===== config.mk =====
export PLATFORM = asap7
export DESIGN_NAME = npc_unit
export DESIGN_NICKNAME = d
export VERILOG_FILES = /design/src/rtl/npc_pkg.sv /design/src/rtl/npc_brcmp.sv /design/src/rtl/npc_unit.sv
export SDC_FILE = /design/constraint.sdc
export NUM_CORES = 1
export LEC_CHECK = 0
export BUFFER_PORTS_ARGS = -buffer_cell BUFx2_ASAP7_75t_R
export CAP_MARGIN = 0
export CORE_UTILIZATION = 54
export CORNER = TC
export DETAILED_ROUTE_END_ITERATION = 10
export PLACE_DENSITY = 0.79
export SYNTH_ARGS = -nofsm -noshare
export SYNTH_HDL_FRONTEND = slang
export SYNTH_SLANG_ARGS = --single-unit

===== constraint.sdc =====
# times in ps, capacitances in fF
create_clock -name clk -period 1350 [get_ports clk]
set_input_delay 67.5 -clock clk [delete_from_list [all_inputs] [get_ports clk]]
set_output_delay 67.5 -clock clk [all_outputs]
set_load 5 [all_outputs]

===== src/rtl/npc_pkg.sv =====
// Shared encodings for the next-PC unit: branch kinds, control states and the
// default reset PC.
package npc_pkg;

  typedef enum logic [2:0] {
    BR_NONE = 3'd0,
    BR_BEQ  = 3'd1,
    BR_BNE  = 3'd2,
    BR_BLEZ = 3'd3,
    BR_BGTZ = 3'd4,
    BR_BLTZ = 3'd5,
    BR_BGEZ = 3'd6,
    BR_RSVD = 3'd7
  } brop_e;

  typedef enum logic {
    ST_RUN  = 1'b0,
    ST_HOLD = 1'b1
  } npc_state_e;

  localparam logic [31:0] NPC_RESET_PC = 32'h0000_3000;

endpackage


===== src/rtl/npc_brcmp.sv =====
// Signed branch-condition evaluator; purely combinational.
module npc_brcmp
  import npc_pkg::*;
#(
  parameter int DATA_W = 32
) (
  input  logic [2:0]        brop,
  input  logic [DATA_W-1:0] rs_val,
  input  logic [DATA_W-1:0] rt_val,
  output logic              cond
);

  logic rs_neg_s;
  logic rs_zero_s;

  assign rs_neg_s  = rs_val[DATA_W-1];
  assign rs_zero_s = (rs_val == {DATA_W{1'b0}});

  // Condition select; the reserved encoding behaves like "no branch".
  always_comb begin
    cond = 1'b0;
    case (brop_e'(brop))
      BR_BEQ:  cond = (rs_val == rt_val);
      BR_BNE:  cond = (rs_val != rt_val);
      BR_BLEZ: cond = rs_neg_s | rs_zero_s;
      BR_BGTZ: cond = ~rs_neg_s & ~rs_zero_s;
      BR_BLTZ: cond = rs_neg_s;
      BR_BGEZ: cond = ~rs_neg_s;
      default: cond = 1'b0;
    endcase
  end

endmodule


===== src/rtl/npc_unit.sv =====
// Next-PC unit: sequential/branch/jump target selection with a stall hold slot.
// Optional taken-redirect counter is built when NPC_PERF_EN is defined.
module npc_unit
  import npc_pkg::*;
#(
  parameter int          ADDR_W   = 32,
  parameter int          DATA_W   = 32,
  parameter logic [31:0] RESET_PC = NPC_RESET_PC,
  parameter int          CNT_W    = 16
) (
  input  logic              clk,
  input  logic              reset_n,
  input  logic              stall,
  input  logic [2:0]        brop,
  input  logic              j,
  input  logic              jal,
  input  logic              jr,
  input  logic [15:0]       imm16,
  input  logic [25:0]       imm26,
  input  logic [DATA_W-1:0] rs_val,
  input  logic [DATA_W-1:0] rt_val,
  output logic [ADDR_W-1:0] pc,
  output logic [ADDR_W-1:0] npc,
  output logic [ADDR_W-1:0] link,
  output logic              taken,
  output logic              pending
`ifdef NPC_PERF_EN
  ,
  output logic [CNT_W-1:0]  perf_cnt
`endif
);

  localparam logic [ADDR_W-1:0] PC_RST = ADDR_W'(RESET_PC);

  npc_state_e        state_q, state_d;
  logic [ADDR_W-1:0] pc_q, pc_d;
  logic [ADDR_W-1:0] hold_q, hold_d;

  logic [ADDR_W-1:0] seq_s;
  logic [ADDR_W-1:0] br_off_s;
  logic [ADDR_W-1:0] br_tgt_s;
  logic [ADDR_W-1:0] jmp_tgt_s;
  logic [ADDR_W-1:0] jr_tgt_s;
  logic [ADDR_W-1:0] tgt_s;
  logic [27:0]       jidx_s;
  logic              br_cond_s;
  logic              commit_s;

  npc_brcmp #(.DATA_W(DATA_W)) u_brcmp (
    .brop   (brop),
    .rs_val (rs_val),
    .rt_val (rt_val),
    .cond   (br_cond_s)
  );

  assign seq_s    = pc_q + ADDR_W'(4);
  assign br_off_s = ADDR_W'($signed({imm16, 2'b00}));
  assign br_tgt_s = seq_s + br_off_s;
  assign jidx_s   = {imm26, 2'b00};

  // Narrow PCs keep only the low bits of the jump index.
  if (ADDR_W > 28) begin : g_jmp_wide
    assign jmp_tgt_s = {pc_q[ADDR_W-1:28], jidx_s};
  end else begin : g_jmp_narrow
    assign jmp_tgt_s = jidx_s[ADDR_W-1:0];
  end

  if (DATA_W >= ADDR_W) begin : g_jr_trunc
    assign jr_tgt_s = rs_val[ADDR_W-1:0];
  end else begin : g_jr_ext
    assign jr_tgt_s = {{(ADDR_W-DATA_W){1'b0}}, rs_val};
  end

  assign taken = j | jal | jr | br_cond_s;

  // Redirect target and next-PC select; a latched redirect overrides new ones.
  always_comb begin
    tgt_s = br_tgt_s;
    if (jr) begin
      tgt_s = jr_tgt_s;
    end else if (j | jal) begin
      tgt_s = jmp_tgt_s;
    end else begin
      tgt_s = br_tgt_s;
    end
    if (state_q == ST_HOLD) begin
      npc = hold_q;
    end else if (taken) begin
      npc = tgt_s;
    end else begin
      npc = seq_s;
    end
  end

  // RUN/HOLD next-state, PC and hold-slot update.
  always_comb begin
    state_d  = state_q;
    pc_d     = pc_q;
    hold_d   = hold_q;
    commit_s = 1'b0;
    case (state_q)
      ST_RUN: begin
        if (!stall) begin
          pc_d     = npc;
          commit_s = taken;
        end else if (taken) begin
          hold_d  = tgt_s;
          state_d = ST_HOLD;
        end else begin
          pc_d = pc_q;
        end
      end
      ST_HOLD: begin
        if (!stall) begin
          pc_d     = hold_q;
          state_d  = ST_RUN;
          commit_s = 1'b1;
        end else begin
          pc_d = pc_q;
        end
      end
      default: begin
        state_d = ST_RUN;
      end
    endcase
  end

  // Control state, PC and hold-slot registers.
  always_ff @(posedge clk or negedge reset_n) begin
    if (!reset_n) begin
      state_q <= ST_RUN;
      pc_q    <= PC_RST;
      hold_q  <= {ADDR_W{1'b0}};
    end else begin
      state_q <= state_d;
      pc_q    <= pc_d;
      hold_q  <= hold_d;
    end
  end

  assign pc      = pc_q;
  assign link    = seq_s;
  assign pending = (state_q == ST_HOLD);

`ifdef NPC_PERF_EN
  logic [CNT_W-1:0] cnt_q, cnt_d;

  // Saturating count of redirects that actually reached the PC.
  always_comb begin
    cnt_d = cnt_q;
    if (commit_s && (cnt_q != {CNT_W{1'b1}})) begin
      cnt_d = cnt_q + CNT_W'(1);
    end else begin
      cnt_d = cnt_q;
    end
  end

  // Redirect counter register.
  always_ff @(posedge clk or negedge reset_n) begin
    if (!reset_n) begin
      cnt_q <= {CNT_W{1'b0}};
    end else begin
      cnt_q <= cnt_d;
    end
  end

  assign perf_cnt = cnt_q;
`else
  logic unused_commit_s;
  assign unused_commit_s = commit_s;

  if (CNT_W < 1) begin : g_cnt_w_unused
  end
`endif

endmodule


==> results of run 1 <==
-- logic make-up after synthesis --
group                    after synthesis  synth area share, %
XOR/XNOR                              91                 10.3
adder cells (fa/ha/maj)                5                0.566
buffers and inverters                180                 8.16
AO/OA/AOI/OAI                        393                 34.8
flip-flops                            65                 17.4
AND/OR/NAND/NOR                      433                 28.8
other                                  1               0.0309
-- cell usage in the layout, fill, tap and decap left out, drive strengths merged, types with 21 or more instances in the layout --
master / count
AOI211: 21
AND3: 42
NAND2: 80
OR4: 44
XNOR2: 82
OAI21: 22
NOR2: 54
OA211: 47
OA21: 87
AOI21: 39
DFFASRHQN: 65
AND2: 53
INV: 85
OR2: 45
OR3: 61
AO21: 82
TIEHI: 65
BUF: 234
-- power breakdown --
group	leakage (nW)	internal [W]	total, W	switching (W)
Sequential	12.0	0.0000630	0.0000800	0.0000170
Clock	2.32	0.0000229	0.0000459	0.0000230
Combinational	95.5	0.0000954	0.000215	0.000119
Total	110	0.000181	0.000341	0.000159
-- final timing paths --
kind                           start        end  slack [ps]
max                            pc[2]    npc[28]         504
min                          reset_n      pc[4]          11
max reg2reg                    pc[2]     pc[28]         657
min reg2reg                hold_q[9]  hold_q[9]          60
max in group asynchronous    reset_n     pc[13]        1189
min in group clk           rs_val[1]  hold_q[1]          46
-- layout make-up --
class,instances,area [um^2]
Multi-Input combinational cell,922,105
Fill cell,1462,99.2
Sequential cell,65,24.6
Timing Repair Buffer,221,16.2
Inverter,82,3.60
Tap cell,118,3.44
Tie cell,65,2.84
Clock buffer,13,1.60
Clock inverter,3,0.233
-- worst max-delay path, delay by kind of cell (launching register included) --
kind	cells	cell delay, ps
flops	1	106
simple gates	6	391
buf+inv	1	29
compound gates	3	103
xor+xnor	2	73
-- flip-flops by register name, summed over array words and instances, names as in the netlist --
signal	cells
pc	32
hold_q	32
pending	1
-- metal layers --
| layer | share of wire, % | track usage, % | vias to the layer above | wire length (um) |
|---|---|---|---|---|
| M1 | - | - | 4543 | - |
| M6 | 0 | 0 | 0 | 0 |
| M2 | 32 | 32.9 | 6946 | 1330 |
| M7 | 0 | 0 | - | 0 |
| M3 | 50 | 31.1 | 1181 | 2080 |
| M4 | 13 | 3.29 | 186 | 563 |
| M5 | 4.9 | 4.85 | 0 | 203 |
-- stage by stage --
step	util, %	setup WS [ps]
2_1_floorplan	-	723
3_3_place_gp	60.7	600
3_5_place_dp	60.7	585
4_1_cts	61.4	511
5_1_grt	61.4	483
6_report	61.4	504
==> impl_metrics.env, run 1 <==
export IMPL_dpl_cell_count=1473
export IMPL_cts_sink_count=65
export IMPL_synthCells=1168
export IMPL_layout_drive_gt1_share_pct=44.8
export IMPL_finalPower_w=0.000341
export IMPL_worst_setup_path_start_kind="flop"
export IMPL_synth_yosys_seq_area_share_pct=17.4
export IMPL_viasPerCell=8.63
export IMPL_io_buffers=212
export IMPL_synth_avg_cell_area_um2=0.121
export IMPL_ant_nets=0
export IMPL_power_density_nw_per_um2=2160
export IMPL_track_usage_pct=14.8
export IMPL_finalCritPeriodShare_pct=62.7
export IMPL_rsz0062_at_grt="false"
export IMPL_drc=0
export IMPL_ir_drop_mv=0.885
export IMPL_fmax_mhz=1180
export IMPL_hold_violations=0
export IMPL_wl_mm=4.17
export IMPL_synth_cell_type_count=46
export IMPL_dp_hpwl_mm=3.22
export IMPL_synth_top_area_share_pct=17.4
export IMPL_core_area_um2=257
export IMPL_hold_buffers=0
export IMPL_syn_to_final_growth_pct=11.6
export IMPL_max_stage_delay_ps=116
export IMPL_final_cell_area_um2=158
export IMPL_synth_area_um2=142
export IMPL_synthArstFlopShare_pct=100
export IMPL_io_pins=213
export IMPL_vias=12856
export IMPL_grt_max_degree=59
export IMPL_postCtsSetupBuffers=0
export IMPL_path_max_fanout=21
export IMPL_synth_top_cells_by_count="OA21x2 (87), AO21x1 (82), INVx1 (82)"
export IMPL_first_pass_iters=5
export IMPL_cts_root_buf="BUFx4"
export IMPL_grt_overflow_total=0
export IMPL_cts_tree="built"
export IMPL_wire_per_inst_um=2.80
export IMPL_initial_core_util_pct=55.1
export IMPL_cp_end_kind="output port"
export IMPL_synth_area_leader_cell="DFFASRHQNx1"
export IMPL_clockBufferDepth=2
export IMPL_slowest_stage="NOR2x1"
export IMPL_h_tree_depth=3
export IMPL_gp_congestion=0.629
export IMPL_clock_latency_ps=66
export IMPL_insertedDiodeCount=0
export IMPL_synth_area_leaders="DFFASRHQNx1 (17%), XNOR2x2 (9.2%), OA21x2 (6.3%)"
export IMPL_row_count=59
export IMPL_max_slew_margin_pct=19.7
export IMPL_setup_viol=0
export IMPL_path_common_cell="OR4x1"
export IMPL_tightest_slew_ps=257
export IMPL_final_nets=1483
export IMPL_grt_pass1_vias=11253
export IMPL_maxSlewViolCount=0
export IMPL_cts_repair_resized=0
export IMPL_numCtsBuffers=9
export IMPL_status="finished clean"
export IMPL_yosys_warnings=1
export IMPL_finalSetupTns_ps=0
export IMPL_worstPathRequired_ps=1283
export IMPL_drt_iter0_markers=326
export IMPL_die_y_um=18.2
export IMPL_synth_most_common_cell="OA21x2"
export IMPL_max_cap_violations=0
export IMPL_cp_cell_sequence="OR4x1 > NOR2x1 > NAND2x1 > XNOR2x2 > OR4x1 > OR4x1 > OR4x1 > OA211x2 > XNOR2x1 > OA211x2 > OA22x2 > BUFx2"
export IMPL_layoutNonFillerInstCount=1489
export IMPL_clk_pin_slew_worst_paths_ps=22
export IMPL_whs_ps=10.7
export IMPL_r2r_cells=11
export IMPL_p_leak_nw=110
export IMPL_die_w_um=18.2
export IMPL_die_area_um2=331
export IMPL_finClkSkew_ps=4.83
export IMPL_min_path_type="in2async"
export IMPL_dpl_cell_area_um2=156
export IMPL_fin_crit_ps=846
export IMPL_synth_seq_cells=65
export IMPL_cp_arrival_ps=778
export IMPL_crit_type="reg2out"
export IMPL_grt_pass1_wl_mm=6.13
export IMPL_ys_flop_type="DFFASRHQNx1"
No activity file was read; power rests on OpenSTA's default activity.
==> inputs of run 2 (changes only) <==
Settings changed: ABC_AREA set to 1, CORE_UTILIZATION 54 to 52, PLACE_DENSITY 0.79 to 0.81.
Clock period 1350 ps to 720 ps, I/O delays scaled along.
==> run 2 against run 1 <==
First-iteration DRC count decreased by 32%. Sequential share of layout area increased by 1.2 points. Clock power increased by 84%. Routed wire length down 15%. Synthesized cell count decreased by 4.8%.
==> impl_metrics.env, run 2 <==
export IMPL_path_common_cell="NAND2x1"
export IMPL_max_slew_margin_pct=28.9
export IMPL_track_usage_pct=13.9
export IMPL_sw_frac_of_total_pct=51.0
export IMPL_insertedDiodeCount=0
export IMPL_maxSlewViolCount=0
export IMPL_min_path_type="in2async"
export IMPL_synth_most_common_cell="INVx1"
export IMPL_die_w_um=17.6
export IMPL_worst_setup_path_start_kind="flop"
export IMPL_cts_repair_resized=0
export IMPL_crit_type="reg2out"
export IMPL_worstPathRequired_ps=684
export IMPL_max_cap_violations=0
export IMPL_fmax_mhz=1450
export IMPL_grt_pass1_vias=10206
export IMPL_synth_top_area_share_pct=19.4
export IMPL_internal_power_w=0.000295
export IMPL_synth_area_leader_cell="DFFASRHQNx1"
export IMPL_die_y_um=17.6
export IMPL_cts_root_buf="BUFx4"
export IMPL_layout_drive_gt1_share_pct=29.6
export IMPL_rsz0062_at_grt="false"
export IMPL_syn_to_final_growth_pct=15.6
export IMPL_postCtsSetupBuffers=0
export IMPL_worst_slack_ps=30.3
export IMPL_pwr_share_clk_pct=14.0
export IMPL_cp_end_kind="output port"
export IMPL_layoutNonFillerInstCount=1480
export IMPL_wl_m4_um=562
export IMPL_synth_seq_cells=65
export IMPL_cts_sink_count=65
export IMPL_dp_hpwl_mm=2.90
export IMPL_ir_drop_mv=1.34
export IMPL_finClkSkew_ps=4.70
export IMPL_vias=10995
export IMPL_mostFrequentLayoutCells="BUFx2 (212), INVx1 (173), NOR2x1 (149)"
export IMPL_fin_crit_ps=690
export IMPL_m2_length_mm=1.17
export IMPL_synthAdderAreaFrac_pct=0.631
export IMPL_numCtsBuffers=9
export IMPL_grt_pass1_wl_mm=5.35
export IMPL_row_count=57
export IMPL_tightest_slew_ps=228
export IMPL_hold_buffers=0
export IMPL_initial_core_util_pct=52.9
export IMPL_synth_cell_type_count=39
export IMPL_core_area_um2=240
export IMPL_cp_arrival_ps=654
export IMPL_gp_congestion=0.627
export IMPL_ys_flop_type="DFFASRHQNx1"
export IMPL_p_sw_w=0.000307
export IMPL_dp_slack_ps=111
export IMPL_synth_comb_area_leader="simple AND/OR/NAND/NOR gates"
export IMPL_synth_area_um2=127
export IMPL_grt_max_degree=66
export IMPL_io_pins=213
export IMPL_synthArstFlopShare_pct=100
export IMPL_hold_violations=0
export IMPL_final_nets=1480
export IMPL_synthXorXnorAreaFrac_pct=8.70
export IMPL_yosys_warnings=1
export IMPL_die_area_um2=311
export IMPL_register_area_um2=24.6
export IMPL_drc=0
export IMPL_h_tree_depth=3
export IMPL_finalSetupTns_ps=0
export IMPL_dpl_cell_count=1466
export IMPL_crit_family="simple AND/OR/NAND/NOR gates"
export IMPL_path_max_fanout=8
export IMPL_clk_pin_slew_worst_paths_ps=23
export IMPL_synth_area_leaders="DFFASRHQNx1 (19%), NOR2x1 (10%), AOI21x1 (9.7%)"
export IMPL_combPwrFrac_pct=63.1
export IMPL_power_density_nw_per_um2=4100
export IMPL_clock_latency_ps=65
export IMPL_synthCells=1112
export IMPL_slowest_stage="DFFASRHQNx1"
export IMPL_finalCritPeriodShare_pct=95.8
export IMPL_whs_ps=10.8
export IMPL_io_buffers=212
export IMPL_synth_yosys_seq_area_share_pct=19.4
export IMPL_multi_input_area_um2=90.2
export IMPL_synth_compound_area_share_pct=29.4
export IMPL_wl_mm=3.55
export IMPL_fillers=1341
export IMPL_drt_iter0_markers=222
export IMPL_grt_overflow_total=0
export IMPL_setup_viol=0
export IMPL_cp_cell_sequence="NOR2x2 > NAND2x2 > NOR2x2 > NAND2x2 > OAI21x1 > NAND2x1 > NAND2x1 > NAND2x1 > INVx1 > NAND2x1 > NOR2x1 > NAND2x1 > NOR2x1 > NOR3x1 > AND2x2 > OAI21x1 > NAND2x1 > AOI21x1 > INVx1 > BUFx2"
export IMPL_ant_nets=0
export IMPL_wl_m3_mm=1.68
export IMPL_p_seq_share_pct=22.8
export IMPL_status="finished clean"
export IMPL_viasPerCell=7.43
export IMPL_synth_avg_cell_area_um2=0.114
export IMPL_max_stage_delay_ps=93
export IMPL_yosys_area_share_simple_pct=32.2
export IMPL_worst_path_buf_inv=3
export IMPL_cts_tree="built"
export IMPL_layout_commonest_cell="BUFx2"
export IMPL_clockBufferDepth=2
export IMPL_synth_top_cells_by_count="INVx1 (174), NOR2x1 (149), NAND2x1 (121)"
export IMPL_wire_per_inst_um=2.40
export IMPL_first_pass_iters=4
export IMPL_p_leak_nw=96.7
==> run 2: path summary, 6_finish.rpt <==
path	slack (ps)	startpoint	cells past startpoint	end
min reg2reg	76	pc[8]	1	pc[8]
min in group clk	16	imm26[19]	4	hold_q[21]
max reg2reg	139	pc[2]	20	pc[29]
max in group asynchronous	606	reset_n	2	pc[13]
min	11	reset_n	2	hold_q[4]
max	30	pc[2]	20	npc[31]
==> run 2: through the flow <==
stage | total power (W) | util (%) | area (um^2)
2_1_floorplan | 0.000442 | - | 130
3_3_place_gp | 0.000514 | 60.5 | 145
3_5_place_dp | 0.000516 | 60.5 | 145
4_1_cts | 0.000600 | 61.2 | 147
5_1_grt | 0.000621 | 61.2 | 147
6_report | 0.000602 | 61.2 | 147
==> run 2: cell type report <==
type / instances / area share [%]
timing repair buffer: 220 / 11.0
sequential: 65 / 16.8
multi-input combinational: 823 / 61.4
clock buffer: 13 / 1.14
tap: 114 / 2.26
inverter: 179 / 5.42
clock inverter: 1 / 0.0595
tie: 65 / 1.93
==> run 2: cell families after synthesis <==
group | Yosys count
and+or+nand+nor | 418
other | 1
DFF | 65
xor gates and xnor gates | 69
buffers and inverters | 223
AOI/OAI and AO/OA | 331
adders and majority gates | 5
==> run 2: power groups by stage <==
stage	Sequential (W)	Clock [W]	Combinational [W]
global route	0.000139	0.0000879	0.000394
global placement	0.000139	0	0.000375
CTS	0.000137	0.0000846	0.000378
floorplan	0.000133	0	0.000309
finish	0.000137	0.0000845	0.000380
detailed placement	0.000140	0	0.000377
==> run 2: metal layers <==
layer / track usage, % / vias to the layer above / share of wire, %
M1: - / 4016 / -
M2: 31.2 / 5862 / 33
M3: 27.4 / 967 / 47
M4: 5.71 / 150 / 16
M5: 3.72 / 0 / 3.8
M6: 0 / 0 / 0
M7: 0 / - / 0
==> inputs of run 3 (changes only) <==
Settings changed: CORE_UTILIZATION 52 to 54, PLACE_DENSITY 0.81 to 0.8.
Clock period 720 ps to 675 ps, I/O delays scaled along.
==> run 3 against run 2 <==
Highest routed layer unchanged. Critical path depth decreased by 1. Critical endpoint unchanged. Clock skew increased by 0.38 ps. Routed wire length increased by 1.2%.
==> impl_metrics.env, run 3 (synthesized netlist as in run 2, its figures left out) <==
export IMPL_dp_hpwl_mm=2.89
export IMPL_fillers=1252
export IMPL_cp_arrival_ps=619
export IMPL_drc=0
export IMPL_tightest_slew_ps=231
export IMPL_max_cap_violations=0
export IMPL_fmax_mhz=1530
export IMPL_first_pass_iters=4
export IMPL_die_w_um=17.3
export IMPL_grt_overflow_total=0
export IMPL_row_count=56
export IMPL_maxSlewViolCount=0
export IMPL_wire_per_inst_um=2.39
export IMPL_clock_latency_ps=67
export IMPL_clockBufferDepth=2
export IMPL_worst_setup_path_start_kind="flop"
export IMPL_finalSetupTns_ps=0
export IMPL_drt_iter0_markers=173
export IMPL_finalPower_w=0.000648
export IMPL_hold_violations=0
export IMPL_power_density_nw_per_um2=4350
export IMPL_die_y_um=17.3
export IMPL_mostFrequentLayoutCells="BUFx2 (212), INVx1 (173), NOR2x1 (149)"
export IMPL_path_max_fanout=4
export IMPL_vias=11029
export IMPL_p_leak_nw=99.8
export IMPL_crit_type="reg2out"
export IMPL_min_path_type="in2async"
export IMPL_grt_pass1_vias=10258
export IMPL_grt_max_degree=66
export IMPL_io_buffers=212
export IMPL_layout_commonest_cell="BUFx2"
export IMPL_final_nets=1504
export IMPL_fin_crit_ps=653
export IMPL_io_pins=213
export IMPL_status="finished clean"
export IMPL_wl_mm=3.60
export IMPL_gp_congestion=0.627
export IMPL_cp_end_kind="output port"
export IMPL_viasPerCell=7.33
export IMPL_cts_sink_count=65
export IMPL_track_usage_pct=14.2
export IMPL_max_slew_margin_pct=27.9
export IMPL_initial_core_util_pct=55.0
export IMPL_worstPathRequired_ps=641
export IMPL_cts_root_buf="BUFx4"
export IMPL_cts_tree="built"
export IMPL_ir_drop_mv=1.30
export IMPL_clk_pin_slew_worst_paths_ps=26
export IMPL_numCtsBuffers=9
export IMPL_finalCritPeriodShare_pct=96.7
export IMPL_layout_drive_gt1_share_pct=31.0
export IMPL_ant_nets=0
export IMPL_die_area_um2=301
export IMPL_insertedDiodeCount=0
export IMPL_setup_viol=0
export IMPL_core_area_um2=231
export IMPL_fin_util_pct=64.5
export IMPL_grt_pass1_wl_mm=5.38
export IMPL_h_tree_depth=3
export IMPL_syn_to_final_growth_pct=17.2
export IMPL_rsz0062_at_grt="true"
export IMPL_finClkSkew_ps=5.08
[run 3: critical path, stage by stage, from the launching register on]
cell and delay, ps:
DFFASRHQNx1 74, NOR2x1 31, NAND2x1 32, NOR2x1 35
NAND3x1 38, NOR2x1 28, INVx1 23, NAND2x1 27
XOR2x2 44, NAND2x1 25, NOR2x1 22, NAND2x1 21
NOR2x1 19, NOR3x1 18, AND2x2 25, OAI21x1 10
NAND2x1 16, AOI21x1 15, INVx1 16, BUFx2 30
[run 3: metal layers]
layer / global-route usage [%] / routed length, um / vias to the layer above
M1: - / - / 4066
M7: 0 / 0 / -
M6: 0 / 0 / 0
M3: 28.4 / 1720 / 925
M5: 3.41 / 120 / 0
M2: 31.4 / 1190 / 5883
M4: 6.15 / 566 / 155
[run 3: area by class of cell]
| type | count | area, um^2 | area share [%] |
|---|---|---|---|
| Tap cell | 112 | 3.27 | 2.19 |
| Timing Repair Buffer | 244 | 18.3 | 12.3 |
| Inverter | 179 | 7.96 | 5.34 |
| Clock inverter | 5 | 0.467 | 0.313 |
| Sequential cell | 65 | 24.6 | 16.5 |
| Tie cell | 65 | 2.84 | 1.91 |
| Multi-Input combinational cell | 823 | 90.2 | 60.6 |
| Clock buffer | 11 | 1.27 | 0.851 |
[run 3: what timing repair did]
item,in CTS,in global routing
gates resized for setup,0,0
pin swaps,0,7
hold buffers,0,0
endpoints found under the setup margin,8,13
setup buffers,1,22
[run 3: path summary, 6_finish.rpt]
kind                       startpoint         end  slack [ps]  cells after the start
setup / recovery               pc[10]     npc[31]          22                     19
hold / removal                reset_n      pc[27]          10                      2
setup reg to reg               pc[10]      pc[28]         130                     20
hold reg to reg             hold_q[3]       pc[3]          78                      3
max in group asynchronous     reset_n      pc[13]         552                      2
min in group clk            imm26[17]  hold_q[19]          11                      4
[run 3: power by group]
group | internal [W] | leakage, nW | switching, W
clock | 0.0000376 | 2.11 | 0.0000492
combinational | 0.000155 | 86.3 | 0.000262
sequential | 0.000120 | 11.4 | 0.0000247
[run 3: through the flow]
stage | cell area, um^2 | cells | hold WS, ps | setup slack [ps]
2_1_floorplan | 130 | 1176 | 7.08 | 112
3_3_place_gp | 145 | 1465 | 77.1 | 73.9
3_5_place_dp | 145 | 1465 | 77.3 | 66.6
4_1_cts | 147 | 1482 | 10.5 | 12.4
5_1_grt | 149 | 1504 | 9.02 | -3.40
6_report | 149 | 1504 | 10.3 | 21.9
